==> config.mk <==
export PLATFORM = asap7
export DESIGN_NAME = csa_accum_ctrl
export DESIGN_NICKNAME = d
export VERILOG_FILES = /design/src/rtl/csa_pkg.sv /design/src/rtl/csa3_compress.sv /design/src/rtl/csa_accum_ctrl.sv
export SDC_FILE = /design/constraint.sdc
export NUM_CORES = 1
export LEC_CHECK = 0
export ABC_AREA = 1
export ABC_CLOCK_PERIOD_IN_PS = 310
export BUFFER_PORTS_ARGS = -buffer_cell BUFx4_ASAP7_75t_R
export CAP_MARGIN = 5
export CORE_MARGIN = 1.2
export CORE_UTILIZATION = 30
export CORNER = TC
export DETAILED_ROUTE_END_ITERATION = 8
export PLACE_DENSITY = 0.5
export SYNTH_ARGS = -nofsm -noshare
export SYNTH_HDL_FRONTEND = slang
export SYNTH_SLANG_ARGS = --single-unit
==> constraint.sdc <==
# times in ps, capacitances in fF
create_clock -name clk_i -period 310 [get_ports clk_i]
set_clock_uncertainty 5 [all_clocks]
set_input_delay 15.5 -clock clk_i [delete_from_list [all_inputs] [get_ports clk_i]]
set_output_delay 15.5 -clock clk_i [all_outputs]
set_load 10 [all_outputs]
==> src/rtl/csa_pkg.sv <==
// ---------------------------------------------------------------------------
// csa_pkg
// Shared definitions for the carry-save accumulator controller:
//   - STATE_W / state_t : FSM state encoding (IDLE, ACCUM, RESOLVE, DONE)
//   - DEF_DATA_W, DEF_ACC_W, DEF_CNT_W : default width constants
// ---------------------------------------------------------------------------
package csa_pkg;

  localparam int STATE_W    = 2;
  localparam int DEF_DATA_W = 4;
  localparam int DEF_ACC_W  = 8;
  localparam int DEF_CNT_W  = 5;

  typedef enum logic [STATE_W-1:0] {
    S_IDLE    = 2'd0,
    S_ACCUM   = 2'd1,
    S_RESOLVE = 2'd2,
    S_DONE    = 2'd3
  } state_t;

endpackage : csa_pkg

==> src/rtl/csa3_compress.sv <==
// ---------------------------------------------------------------------------
// csa3_compress
// Purely combinational bitwise 3:2 carry-save compressor.
// Ports:
//   a_i, b_i, c_i : W-bit addends
//   sum_o         : bitwise sum (a ^ b ^ c)
//   carry_o       : majority vector already shifted left by one (bit 0 = 0)
//   cout_o        : majority bit of the MSB, i.e. the carry shifted out
// Invariant: a + b + c == sum_o + carry_o + (cout_o << W)
// ---------------------------------------------------------------------------
module csa3_compress
  import csa_pkg::*;
#(
  parameter int W = DEF_ACC_W
) (
  input  logic [W-1:0] a_i,
  input  logic [W-1:0] b_i,
  input  logic [W-1:0] c_i,
  output logic [W-1:0] sum_o,
  output logic [W-1:0] carry_o,
  output logic         cout_o
);

  logic [W-1:0] maj;

  assign sum_o   = a_i ^ b_i ^ c_i;
  assign maj     = (a_i & b_i) | (a_i & c_i) | (b_i & c_i);
  assign carry_o = {maj[W-2:0], 1'b0};
  assign cout_o  = maj[W-1];

endmodule : csa3_compress

==> src/rtl/csa_accum_ctrl.sv <==
// ---------------------------------------------------------------------------
// csa_accum_ctrl
// Sequential multi-operand accumulator. A command gives the operand count,
// operands stream in and are folded into redundant sum/carry form through a
// single 3:2 compressor, one carry-propagate resolve cycle follows, and the
// result is offered on a valid/ready handshake. Result is modulo 2^ACC_W.
//
// Optional feature macro: CSA_OVF_EN
//   defined   -> ovf_o port exists; sticky flag set when the true sum
//                reaches 2^ACC_W, cleared on each accepted start.
//   undefined -> no ovf_o port, no flag logic.
//
// Ports:
//   clk_i, rst_i      : clock, synchronous active-high reset
//   start_i, n_ops_i  : command valid / operand count
//   start_ready_o     : high only in IDLE
//   in_valid_i, in_data_i, in_ready_o : operand stream (ready only in ACCUM)
//   res_valid_o, res_data_o, res_ready_i : result handshake (valid only in DONE)
//   ovf_o             : overflow flag (CSA_OVF_EN only)
// ---------------------------------------------------------------------------
module csa_accum_ctrl
  import csa_pkg::*;
#(
  parameter int DATA_W = DEF_DATA_W,
  parameter int ACC_W  = DEF_ACC_W,
  parameter int CNT_W  = DEF_CNT_W
) (
  input  logic              clk_i,
  input  logic              rst_i,
  input  logic              start_i,
  input  logic [CNT_W-1:0]  n_ops_i,
  output logic              start_ready_o,
  input  logic              in_valid_i,
  input  logic [DATA_W-1:0] in_data_i,
  output logic              in_ready_o,
  output logic              res_valid_o,
  output logic [ACC_W-1:0]  res_data_o,
  input  logic              res_ready_i
`ifdef CSA_OVF_EN
  ,
  output logic              ovf_o
`endif
);

  state_t             state_q, state_d;
  logic [ACC_W-1:0]   sum_q, sum_d;
  logic [ACC_W-1:0]   carry_q, carry_d;
  logic [CNT_W-1:0]   rem_q, rem_d;
  logic [ACC_W-1:0]   res_q, res_d;

  logic [ACC_W-1:0]   op_ext;
  logic [ACC_W-1:0]   csa_sum;
  logic [ACC_W-1:0]   csa_carry;
  logic [ACC_W-1:0]   resolve_sum;

`ifdef CSA_OVF_EN
  logic               ovf_q, ovf_d;
  logic               csa_cout;
  logic               resolve_cout;
  logic [ACC_W:0]     resolve_full;
`else
  logic               csa_cout_unused;
`endif

  assign op_ext = ACC_W'(in_data_i);

  csa3_compress #(
    .W (ACC_W)
  ) u_csa (
    .a_i     (sum_q),
    .b_i     (carry_q),
    .c_i     (op_ext),
    .sum_o   (csa_sum),
    .carry_o (csa_carry),
`ifdef CSA_OVF_EN
    .cout_o  (csa_cout)
`else
    .cout_o  (csa_cout_unused)
`endif
  );

  // Carry-propagate resolve of the redundant pair.
`ifdef CSA_OVF_EN
  assign resolve_full = {1'b0, sum_q} + {1'b0, carry_q};
  assign resolve_sum  = resolve_full[ACC_W-1:0];
  assign resolve_cout = resolve_full[ACC_W];
`else
  assign resolve_sum  = sum_q + carry_q;
`endif

  // State register
  always_ff @(posedge clk_i) begin
    if (rst_i) begin
      state_q <= S_IDLE;
    end else begin
      state_q <= state_d;
    end
  end

  // Datapath registers; reset discards any partial sum of an aborted command.
  always_ff @(posedge clk_i) begin
    if (rst_i) begin
      sum_q   <= '0;
      carry_q <= '0;
      rem_q   <= '0;
      res_q   <= '0;
`ifdef CSA_OVF_EN
      ovf_q   <= 1'b0;
`endif
    end else begin
      sum_q   <= sum_d;
      carry_q <= carry_d;
      rem_q   <= rem_d;
      res_q   <= res_d;
`ifdef CSA_OVF_EN
      ovf_q   <= ovf_d;
`endif
    end
  end

  // Next-state and datapath update
  always_comb begin
    state_d = state_q;
    sum_d   = sum_q;
    carry_d = carry_q;
    rem_d   = rem_q;
    res_d   = res_q;
`ifdef CSA_OVF_EN
    ovf_d   = ovf_q;
`endif
    unique case (state_q)
      S_IDLE: begin
        if (start_i) begin
          rem_d   = n_ops_i;
          sum_d   = '0;
          carry_d = '0;
`ifdef CSA_OVF_EN
          ovf_d   = 1'b0;
`endif
          // An empty command skips straight to resolve and returns 0.
          state_d = (n_ops_i != '0) ? S_ACCUM : S_RESOLVE;
        end
      end
      S_ACCUM: begin
        if (in_valid_i) begin
          sum_d   = csa_sum;
          carry_d = csa_carry;
          rem_d   = rem_q - 1'b1;
`ifdef CSA_OVF_EN
          ovf_d   = ovf_q | csa_cout;
`endif
          if (rem_q == CNT_W'(1)) begin
            state_d = S_RESOLVE;
          end
        end
      end
      S_RESOLVE: begin
        res_d   = resolve_sum;
`ifdef CSA_OVF_EN
        ovf_d   = ovf_q | resolve_cout;
`endif
        state_d = S_DONE;
      end
      S_DONE: begin
        if (res_ready_i) begin
          state_d = S_IDLE;
        end
      end
      default: begin
        state_d = S_IDLE;
      end
    endcase
  end

  // Outputs decoded from state only
  always_comb begin
    start_ready_o = (state_q == S_IDLE);
    in_ready_o    = (state_q == S_ACCUM);
    res_valid_o   = (state_q == S_DONE);
  end

  assign res_data_o = res_q;
`ifdef CSA_OVF_EN
  assign ovf_o      = ovf_q;
`endif

endmodule : csa_accum_ctrl

[After elaboration in Yosys (flattened, before gate mapping)]
Index checks and enable logic that the tools add are counted.
Cells by class
  add/subtract/negate cells: 2
  eq/ne operators: 8
  multiplexer cells: 14
  bitwise gates (word level): 7
  reductions and logical operators: 5
Operators by type and width (count)
  one-hot mux 8 bit (2 select lines): 2
  two-way mux 8 bit: 3
  bitwise AND 7 x 4 -> 7 bit: 2
  OR 7 bit: 2
  two-way mux 2 bit: 5
  two-way mux 5 bit: 2
  one-hot mux 5 bit (2 select lines): 1
  adder 8 bit: 1
  one-hot mux 2 bit (4 select lines): 1
  XOR 8 x 4 -> 8 bit: 1
  XOR 8 bit: 1
  bitwise AND 7 bit: 1
  == test 5 x 1 -> 1 bit (second input constant): 1
  nonzero test 5 bit: 1
  subtractor 5 x 1 -> 5 bit (second input constant): 1
  == test 2 bit (second input constant): 2
  != test 2 x 1 -> 1 bit (second input constant): 2
  != test 2 bit (second input constant): 2
  AND reduction 4 bit: 1
  AND reduction 3 bit: 1
  == test 2 x 1 -> 1 bit (second input constant): 1
  zero test 2 bit: 1
  nonzero test 2 bit: 1
Storage, ports and cells
  register bits after elaboration: 31
  word-level logic and storage cells: 41

[Longest topological paths before layout]
Gate-level depths: netlist of the first run.
  word-level depth: 5
  gate-level depth with buffers: 9
  mapped depth without buffers: 8

[By module]
From an unflattened synthesis of the first run, not the netlist that was laid out.
Second synthesis, totals
  cell total of the unflattened synthesis: 262
  area, all modules: 31.872 um2
By module, submodules not included
  csa_accum_ctrl: times used 1, cells each 236, area each 28.956 um2, sequential area each 9.040 um2
  csa3_compress: times used 1, cells each 26, area each 2.916 um2, sequential area each 0.000 um2

[Worst setup path before layout of the first run]
OpenSTA, ideal clock, no wires.
  kind: register to register
  from: reg state_q[0]
  to: reg rem_q[2]
  library setup time: 21.5 ps
  arrival time: 248.7 ps
  data required time: 283.5 ps
  slack: 34.8 ps
  stages on the path, launching flop included: 9
  buffers on the path: 1
  cells stage by stage: DFFHQNx1 AND2x4 NAND2x1 OA21x2 BUFx6f NAND2x2 INVx1 OAI21x1 AOI21x1
On the way
  longest elaborated chain between the ends: 3
  elaborated cells between the ends (all ways): 7
  classes of those cells: eq/ne: 3; mux: 1; reduce/logical: 3
Ends and longest elaborated chain
  from (decl): line csa_accum_ctrl.sv:45  | state_t state_q, state_d;
  from (signal assigned): line csa_accum_ctrl.sv:96  | state_q <= state_d;
  zero test 2 bit (*)
  via start_ready_o: line csa_accum_ctrl.sv:32  | output logic start_ready_o,
  != test 2 bit (no source line) or nonzero test 2 bit (tied branches)
  AND reduction 3 bit (no source line)
  to (signal assigned): line csa_accum_ctrl.sv:113  | rem_q <= rem_d;
  to (decl): line csa_accum_ctrl.sv:48  | logic [CNT_W-1:0] rem_q, rem_d;
Mark *: on every way through the listed nets, which the timed path passes. The rest lies on a longest branch.
A chain may end at the register's enable or synchronous reset.

[Worst setup path in the final report of the first run]
  from: reg state_q[1]
  to: reg rem_q[1]
On the way
  longest elaborated chain between the ends: 3
  elaborated cells between the ends (all ways): 7
  classes of those cells: eq/ne: 3; mux: 1; reduce/logical: 3
Ends and longest elaborated chain
  == test 2 x 1 -> 1 bit or zero test 2 bit (tied branches): line csa_accum_ctrl.sv:131  | unique case (state_q)
  != test 2 bit (no source line) or nonzero test 2 bit (tied branches)
  AND reduction 3 bit (no source line)
Parallel ways exist; a longest one is shown, timed or not.

==> results.yml, run 1 <==
logic_synthesis:
  ys_warn_count: 1
  synth.ff_latch_count: 30
  synth_cells: 239
  yosysSeqAreaShare: 0.299
  ys_types: 26
  synth.net_count: 254
  synth_area_um2: 29.3
  syn_area_per_cell_um2: 0.123
setup_path:
  crit_path_cell_trace: "INVx3 > NOR2x2 > INVx3 > OA21x2 > NAND2x2 > BUFx6f > NOR2x1 > AOI211x1"
  reg2reg_from: "state_q[1]"
  cpMaxStageDelayCell: "DFFHQNx2"
  rr_worst_depth: 8
  critPathMaxStageDelay_ps: 76
  crit_cells: 8
  worstPathArrival_ps: 322
  worstSetupPathType: "register to register"
  worst-path-buf-inv: 3
  rrSetupSlack_ps: 18
  endpoint: "rem_q[1]"
  cp_top_family: "flip-flops"
  critPathLaunch: "state_q[1]"
  crit_required_ps: 340
  worstPathMaxFanout: 15
  end_kind: "register"
  start_kind: "register"
  worstReg2RegEnd: "rem_q[1]"
  crit_top_cell: "INVx3"
sta:
  setup_ws_ps: 18.3
  fin_setup_tns_ps: 0
  whs_ps: 5.80
  clock.fmax_mhz: 3430
  period_minus_slack_ps: 292
  rsz0062_at_grt: "no"
  hold_viol: 0
  slew_violations: 0
  max_slew_margin: 0.710
  max_slew.worst_pin.slew_ps: 92.8
  final-setup-viol-count: 0
  post-route-period-util: 0.941
floorplan:
  num_rows: 36
  core_um2: 95.5
  start_util: 0.307
  num_io_pins: 25
  die_x_um: 12.3
  fp.dieH_um: 12.3
  dieArea_um2: 151
global_route:
  grt_pass1_vias: 1958
  grt_pass1_wl_um: 908
  grt_usage: 0.0471
  grt_max_degree: 24
  grt-ovfl-total: 0
placed_design:
  numPlacedInstances: 331
  dp_worst_setup_slack_ps: 11.4
  numPortBuffers: 24
  dp_hpwl_um: 441
  place.gp.congestion: 0.524
final_layout:
  utilization: 0.359
  n_antenna_cell: 0
  final_cell_mix: "33 x INVx1, 29 x AOI21x1, 29 x DFFHQNx1"
  seq_area_um2: 8.76
  nNetsFinal: 287
  instances_no_fill: 344
  layout_commonest_cell: "INVx1"
  fillers: 487
  drive_above_1_share: 0.320
  multi_input_area_um2: 18.0
  synthToLayoutAreaGrowth_pct: 17.1
clocking:
  post_cts.repair.setup_buffers: 0
  cts_made_buffers: 5
  htreeDepth: 2
  clock_latency_ps: 49
  cts_tree: "done"
  cts.sinks: 30
  clkTransAtPathRegs_ps: 27
  clockBufferDepth: 2
  ctsRootBufferMaster: "BUFx2"
flow_run:
  max-cap-violations: 0
power_and_ir_drop:
  power_density_nw_per_um2: 10100
  vdd_drop_max_mv: 2.27
  p_leak_uw: 0.0291
detailed_routing:
  dr_total_vias: 1956
  ant_nets: 0
  drcViolationCount: 0
  wire_per_inst_um: 1.61
  drt_first_pass_iters: 4
  vias_per_cell: 5.69
  drtIter0Drc: 62
  routed_wl_um: 554
run_status:
  status: "completed"
min_path:
  hp-class: "primary input to register"
-- repair_timing --
| action | in CTS | in global routing |
|---|---|---|
| setup endpoints to repair | 0 | 7 |
| hold buffers | 6 | 0 |
| hold endpoints to repair | 8 | 0 |
| gates resized for setup | 0 | 1 |
-- stage by stage --
stage / cell area [um2] / power, uW
floorplan: 29.3 / 273
global placement: 33.3 / 291
detailed placement: 33.3 / 291
CTS: 34.3 / 351
global route: 34.3 / 361
finish: 34.3 / 346
-- logic make-up after synthesis --
family | count (synthesis) | synth area share
AOI/OAI and AO/OA | 82 | 0.318
and+or+nand+nor | 71 | 0.228
buffers and inverters | 44 | 0.0881
DFF | 30 | 0.299
xor gates and xnor gates | 11 | 0.0602
adders and majority gates | 1 | 0.00697
-- routing by layer --
layer  vias to the layer above  track usage  part of all wire  wire (um)
M1                         838            -                 -          -
M2                        1056        0.108              0.45        251
M3                          47       0.0935              0.47        263
M4                          15       0.0188             0.054         30
M5                           0      0.00901             0.016          9
M6                           0            0                 0          0
M7                           -            0                 0          0
-- state kept, by name, summed over array words and instances, names as in the netlist --
register,cells
res_data_o,8
sum_q,8
carry_q,7
rem_q,5
state_q,2
-- power breakdown --
part	switching, uW	total (uW)	internal [uW]
Combinational	81.6	138	56.8
Clock	37.4	60.2	22.7
Sequential	14.3	148	133
Total	133	346	213
-- worst min path at each step --
stage	start	end	cells after the start	slack, ps
detailed placement	in_data_i[1]	sum_q[1]	3	48
CTS	start_i	state_q[0]	5	4
global placement	in_data_i[1]	sum_q[1]	3	48
global route	start_i	state_q[0]	5	6
floorplan	in_data_i[1]	sum_q[1]	2	19
finish	n_ops_i[1]	state_q[1]	4	6
-- worst register-to-register path, stage delays in order (launching register included) --
cell and delay, ps:
DFFHQNx2 76, INVx3 16, NOR2x2 15, INVx3 15
OA21x2 40, NAND2x2 40, BUFx6f 38, NOR2x1 17
AOI211x1 15
-- synth_stat cells --
library cell	number	area (um2)
XOR2x2	10	1.60
OR2x2	2	0.175
AND2x4	1	0.146
NAND2x2	1	0.146
AO21x1	16	1.40
NAND2x1	21	1.84
DFFHQNx1	30	8.75
FAx1	1	0.204
AOI211x1	7	1.22
BUFx6f	2	0.292
AND3x1	5	0.437
INVx3	2	0.146
NOR2x1	24	2.10
AND2x2	10	0.875
OA211x2	3	0.350
NAND3x1	3	0.481
BUFx2	6	0.437
INVx1	33	1.44
OAI21x1	14	1.63
XNOR2x2	1	0.160
OA21x2	13	1.33
BUFx12f	1	0.262
NOR2x2	1	0.146
OR3x1	2	0.175
AOI21x1	29	3.38
NOR3x1	1	0.160
-- area by class of cell --
cell class / count / area share
Multi-Input combinational cell: 165 / 0.524
Tap cell: 72 / 0.0612
Inverter: 35 / 0.0463
Sequential cell: 30 / 0.255
Clock buffer: 7 / 0.0149
Timing Repair Buffer: 35 / 0.0986
No activity file was read; power rests on OpenSTA's default activity.
==> inputs of run 2 (changes only) <==
--- a/config.mk
+++ b/config.mk
@@ -5,15 +5,15 @@
 export SDC_FILE = /design/constraint.sdc
 export NUM_CORES = 1
 export LEC_CHECK = 0
-export ABC_AREA = 1
 export ABC_CLOCK_PERIOD_IN_PS = 310
 export BUFFER_PORTS_ARGS = -buffer_cell BUFx4_ASAP7_75t_R
 export CAP_MARGIN = 5
 export CORE_MARGIN = 1.2
-export CORE_UTILIZATION = 30
+export CORE_UTILIZATION = 55
 export CORNER = TC
 export DETAILED_ROUTE_END_ITERATION = 8
-export PLACE_DENSITY = 0.5
+export PLACE_DENSITY = 0.79
+export SLEW_MARGIN = 10
 export SYNTH_ARGS = -nofsm -noshare
 export SYNTH_HDL_FRONTEND = slang
 export SYNTH_SLANG_ARGS = --single-unit
==> run 2 against run 1 <==
Against the previous run:
- cell count is 14% lower
- area after synthesis down 5.6%
- fmax is 1.3% higher
- flip-flop and latch count is the same
- sequential share of layout area up 2.0 points
- combinational power is 54% lower
- register-to-register slack better by 21 ps
- total power decreased by 22%
- critical path type is now register to primary output
- highest routed layer unchanged
==> results.yml, run 2 <==
flow_run:
  max-cap-violations: 0
placed_design:
  numPortBuffers: 24
  place.gp.congestion: 0.496
  dp_worst_setup_slack_ps: 39.1
  numPlacedInstances: 284
  dp_hpwl_um: 360
sta:
  post-route-period-util: 0.928
  fin_setup_tns_ps: 0
  slew_violations: 0
  clock.fmax_mhz: 3470
  rsz0062_at_grt: "no"
  period_minus_slack_ps: 288
  hold_viol: 0
  max_slew_margin: 0.654
  setup_ws_ps: 22.2
  final-setup-viol-count: 0
  max_slew.worst_pin.slew_ps: 111
setup_path:
  rrSetupSlack_ps: 39
  worstSetupPathType: "register to primary output"
  crit_path_cell_trace: "INVx2 > NAND2x2 > INVx2 > BUFx4"
  worstPathMaxFanout: 10
  rr_worst_depth: 7
  worstReg2RegEnd: "res_data_o[7]"
  end_kind: "primary output"
  crit_required_ps: 290
  cp_top_family: "buffers and inverters"
  reg2reg_from: "carry_q[2]"
  cpMaxStageDelayCell: "DFFHQNx1"
  worstPathArrival_ps: 267
  crit_top_cell: "INVx2"
  start_kind: "register"
  critPathMaxStageDelay_ps: 79
  worst-path-buf-inv: 3
clocking:
  clockBufferDepth: 2
  cts_tree: "done"
  post_cts.repair.setup_buffers: 0
  cts.repair.resized: 0
  ctsRootBufferMaster: "BUFx2"
  postCtsHoldBufs: 2
  cts.sinks: 30
  cts_made_buffers: 5
  htreeDepth: 2
  clock_latency_ps: 51
  clkTransAtPathRegs_ps: 28
final_layout:
  multi_input_area_um2: 16.0
  nNetsFinal: 260
  synthToLayoutAreaGrowth_pct: 14.9
  seq_area_um2: 8.75
  instances_no_fill: 296
  fillers: 251
  n_antenna_cell: 0
  final_cell_mix: "30 x DFFHQNx1, 28 x INVx1, 24 x BUFx4"
  utilization: 0.670
  layout_commonest_cell: "DFFHQNx1"
  drive_above_1_share: 0.407
logic_synthesis:
  syn_area_per_cell_um2: 0.128
  synth_xor_area_frac: 0.0828
  synthAdderAreaFrac: 0.0411
  synth.ff_latch_count: 30
  synth_top_area_share: 0.316
  synth-async-reset-ratio: 0
  synthTopCellsByCount: "30 x DFFHQNx1, 28 x INVx1, 21 x AO21x1"
  synth_area_leaders: "DFFHQNx1 32%, AO21x1 6.6%, OA211x2 5.1%, INVx1 4.4%, NAND2x1 3.8%"
  ys_warn_count: 1
  synthSimpleGateAreaFrac: 0.167
  synth_compound_area_frac: 0.289
  synth_cells: 216
  synth_area_um2: 27.6
  synthFlopType: "DFFHQNx1"
  synth.net_count: 231
  yosysTopAreaCell: "DFFHQNx1"
  ys_types: 39
  synthMostInstantiatedCell: "DFFHQNx1"
  synth_comb_area_leader: "compound AO/OA/AOI/OAI gates"
  yosysSeqAreaShare: 0.316
detailed_routing:
  wl_m2_um: 189
  drcViolationCount: 0
  routed_wl_um: 486
  ant_nets: 0
  dr_total_vias: 1965
  wire_per_inst_um: 1.64
  m4_length_um: 41
  top_layer: "M5"
  vias_per_cell: 6.64
  drtIter0Drc: 55
  drt_first_pass_iters: 2
  route.m3.wl_um: 233
global_route:
  grt_pass1_wl_um: 820
  grt_usage: 0.0715
  grt_pass1_vias: 1862
  grt_max_degree: 22
  grt-ovfl-total: 0
floorplan:
  die_x_um: 9.49
  core_um2: 47.4
  dieArea_um2: 90.0
  start_util: 0.583
  num_rows: 25
  num_io_pins: 25
  fp.dieH_um: 9.49
power_and_ir_drop:
  power_uw: 270
  p_leak_uw: 0.0302
  power_density_nw_per_um2: 8500
  vdd_drop_max_mv: 2.10
min_path:
  min_from: "res_ready_i"
  holdPathStages: 4
  hold_end: "state_q[1]"
  hp-class: "primary input to register"
run_status:
  status: "completed"
## run 2: layer usage
layer,track usage,vias up
M5,0.0275,0
M6,0,0
M4,0.0274,24
M1,-,790
M7,0,-
M3,0.145,86
M2,0.148,1065
## run 2: logic make-up after synthesis
family | after synthesis
AOI/OAI and AO/OA | 70
xor gates and xnor gates | 14
adders and majority gates | 8
buffers and inverters | 44
DFF | 30
and+or+nand+nor | 50
## run 2: how the worst max path moves through the flow
stage,to,cells after the start,start,slack (ps)
finish,in_ready_o,4,state_q[0],22
global route,in_ready_o,4,state_q[0],10
CTS,in_ready_o,4,state_q[0],23
detailed placement,res_data_o[7],7,carry_q[2],39
global placement,res_data_o[7],7,carry_q[2],42
floorplan,res_data_o[7],7,carry_q[2],31
## run 2: area by class of cell
type,instances,area share
tap,50,0.0459
clock buffer,8,0.0239
sequential,30,0.275
multi-input combinational,142,0.504
timing repair buffer,36,0.108
inverter,30,0.0422
## run 2: through the flow
step | hold WS [ps] | cell area [um2]
2_1_floorplan | 8.61 | 27.6
3_3_place_gp | 45.3 | 30.7
3_5_place_dp | 45.8 | 30.7
4_1_cts | 0.779 | 31.6
5_1_grt | 4.70 | 31.8
6_report | 5.51 | 31.8
## run 2: worst min-delay path: stages
cell and delay, ps:
BUFx2 13, BUFx4 23, AO21x1 19, AOI21x1 8
## run 2: power by group
part	internal (uW)	switching, uW
clock network	38.8	41.0
logic	28.2	35.7
registers	121	5.35
total	188	82.1
==> inputs of run 3 (changes only) <==
==> constraint.sdc (replaced) <==
# times in ps, capacitances in fF
create_clock -name clk_i -period 310 [get_ports clk_i]
set_clock_uncertainty 5 [all_clocks]
set_input_delay 62 -clock clk_i [delete_from_list [all_inputs] [get_ports clk_i]]
set_output_delay 62 -clock clk_i [all_outputs]
set_load 10 [all_outputs]
==> run 3 against run 2 <==
Against the previous run:
- sequential power barely moved
- combinational power rose by 5.2%
- critical path depth did not move
- cell area rose by 1.7%
- via count rose by 1.7%
- sequential share of layout area fell by 0.40 points
- critical endpoint is now start_ready_o
- largest cell class unchanged
- largest power group unchanged
==> results.yml, run 3 (synthesis results as in run 2) <==
global_route:
  grt_max_degree: 22
  grt_usage: 0.0708
  grt_pass1_wl_um: 825
  grt-ovfl-total: 0
  grt_pass1_vias: 1849
floorplan:
  fp.dieH_um: 9.49
  num_io_pins: 25
  core_um2: 47.4
  dieArea_um2: 90.0
  start_util: 0.583
  num_rows: 25
  die_x_um: 9.49
setup_path:
  worstPathArrival_ps: 232
  worstSetupPathType: "register to primary output"
  crit_required_ps: 243
  worst-path-buf-inv: 3
  rr_worst_depth: 7
  cp_top_family: "buffers and inverters"
  cpMaxStageDelayCell: "DFFHQNx1"
  crit_path_cell_trace: "BUFx3 > NAND2x1 > INVx1 > BUFx4"
  crit_cells: 4
  start_kind: "register"
  end_kind: "primary output"
  critPathMaxStageDelay_ps: 66
  worstPathMaxFanout: 16
detailed_routing:
  wl_m2_um: 182
  drt_first_pass_iters: 3
  wire_per_inst_um: 1.65
  dr_total_vias: 1999
  drcViolationCount: 0
  m4_length_um: 50
  ant_nets: 0
  route.m3.wl_um: 249
  drtIter0Drc: 37
  routed_wl_um: 496
  vias_per_cell: 6.66
power_and_ir_drop:
  p_leak_uw: 0.0312
  vdd_drop_max_mv: 2.31
  power_density_nw_per_um2: 8700
sta:
  slew_violations: 0
  rsz0062_at_grt: "no"
  max_slew.worst_pin.slew_ps: 89.0
  max_slew_margin: 0.722
  hold_viol: 0
  final-setup-viol-count: 0
  period_minus_slack_ps: 299
  post-route-period-util: 0.965
  clock.fmax_mhz: 3340
  setup_ws_ps: 10.8
  fin_setup_tns_ps: 0
flow_run:
  max-cap-violations: 0
placed_design:
  place_area_um2: 30.9
  dp_hpwl_um: 365
  dp_worst_setup_slack_ps: 36.9
  numPortBuffers: 24
  place.gp.congestion: 0.505
final_layout:
  nNetsFinal: 264
  n_antenna_cell: 0
  drive_above_1_share: 0.420
  layout_commonest_cell: "DFFHQNx1"
  final_cell_mix: "29 x DFFHQNx1, 28 x INVx1, 24 x BUFx4"
  synthToLayoutAreaGrowth_pct: 16.8
  final_area_um2: 32.3
min_path:
  hp-class: "primary input to register"
  holdPathStages: 3
clocking:
  cts_made_buffers: 5
  clock_latency_ps: 52
  cts_tree: "done"
  clockBufferDepth: 2
  ctsRootBufferMaster: "BUFx2"
  clkTransAtPathRegs_ps: 33
  cts.sinks: 30
  htreeDepth: 2
run_status:
  status: "completed"
## run 3: cell count changes in the layout (fill, tap and decap cells not counted)
cell / previous run / this run
BUFx10: 1 / 2
BUFx2: 10 / 5
BUFx3: 8 / 16
BUFx4f: 1 / 0
DFFHQNx1: 30 / 29
DFFHQNx2: 0 / 1
INVx2: 2 / 1
INVx3: 0 / 2
## run 3: area by class of cell
class                   count  area, um2
repair buffers             40       3.85
fillers                   249       15.1
clock inverters             1     0.0729
flip-flops and latches     30       8.76
inverters                  30       1.36
clock buffers               7      0.773
well taps                  50       1.46
multi-input cells         142       16.0
## run 3: worst register-to-register path, stage delays in order (launching register included)
cell	delay, ps
DFFHQNx1	58
INVx1	27
FAx1	36
MAJx2	38
AO221x1	32
NAND2x1	17
XNOR2x1	24
OA211x2	26
## run 3: repair_timing
action / CTS / global route
setup buffers: 3 / 3
pin swaps: 0 / 1
setup endpoints to repair: 1 / 1
gates resized for setup: 2 / 0
hold buffers: 0 / 0
## run 3: path summary, 6_finish.rpt
kind / start / end / slack, ps
worst max-delay path: state_q[0] / start_ready_o / 11
worst min-delay path: res_ready_i / state_q[1] / 34
worst min register to register: res_data_o[1] / res_data_o[1] / 53
worst max register to register: carry_q[2] / res_data_o[7] / 37
## run 3: through the flow
step	utilization	power (uW)	hold WS [ps]	instances
final	0.682	281	34.2	300
after global routing	0.682	288	31.5	300
after CTS	0.676	279	33.2	297
after detailed placement	0.652	195	53.3	286
after global placement	0.652	195	54.0	286
after floorplan	-	184	51.5	216
## run 3: report_power, final
part / internal (uW) / switching (uW)
combinational: 30.4 / 36.8
sequential: 121 / 5.15
clock: 44.6 / 43.1
total: 196 / 85.0
## run 3: metal layers
| layer | GRT usage | share of wire |
|---|---|---|
| M3 | 0.146 | 0.50 |
| M4 | 0.0283 | 0.10 |
| M6 | 0 | 0 |
| M5 | 0.0185 | 0.026 |
| M7 | 0 | 0 |
| M2 | 0.149 | 0.37 |
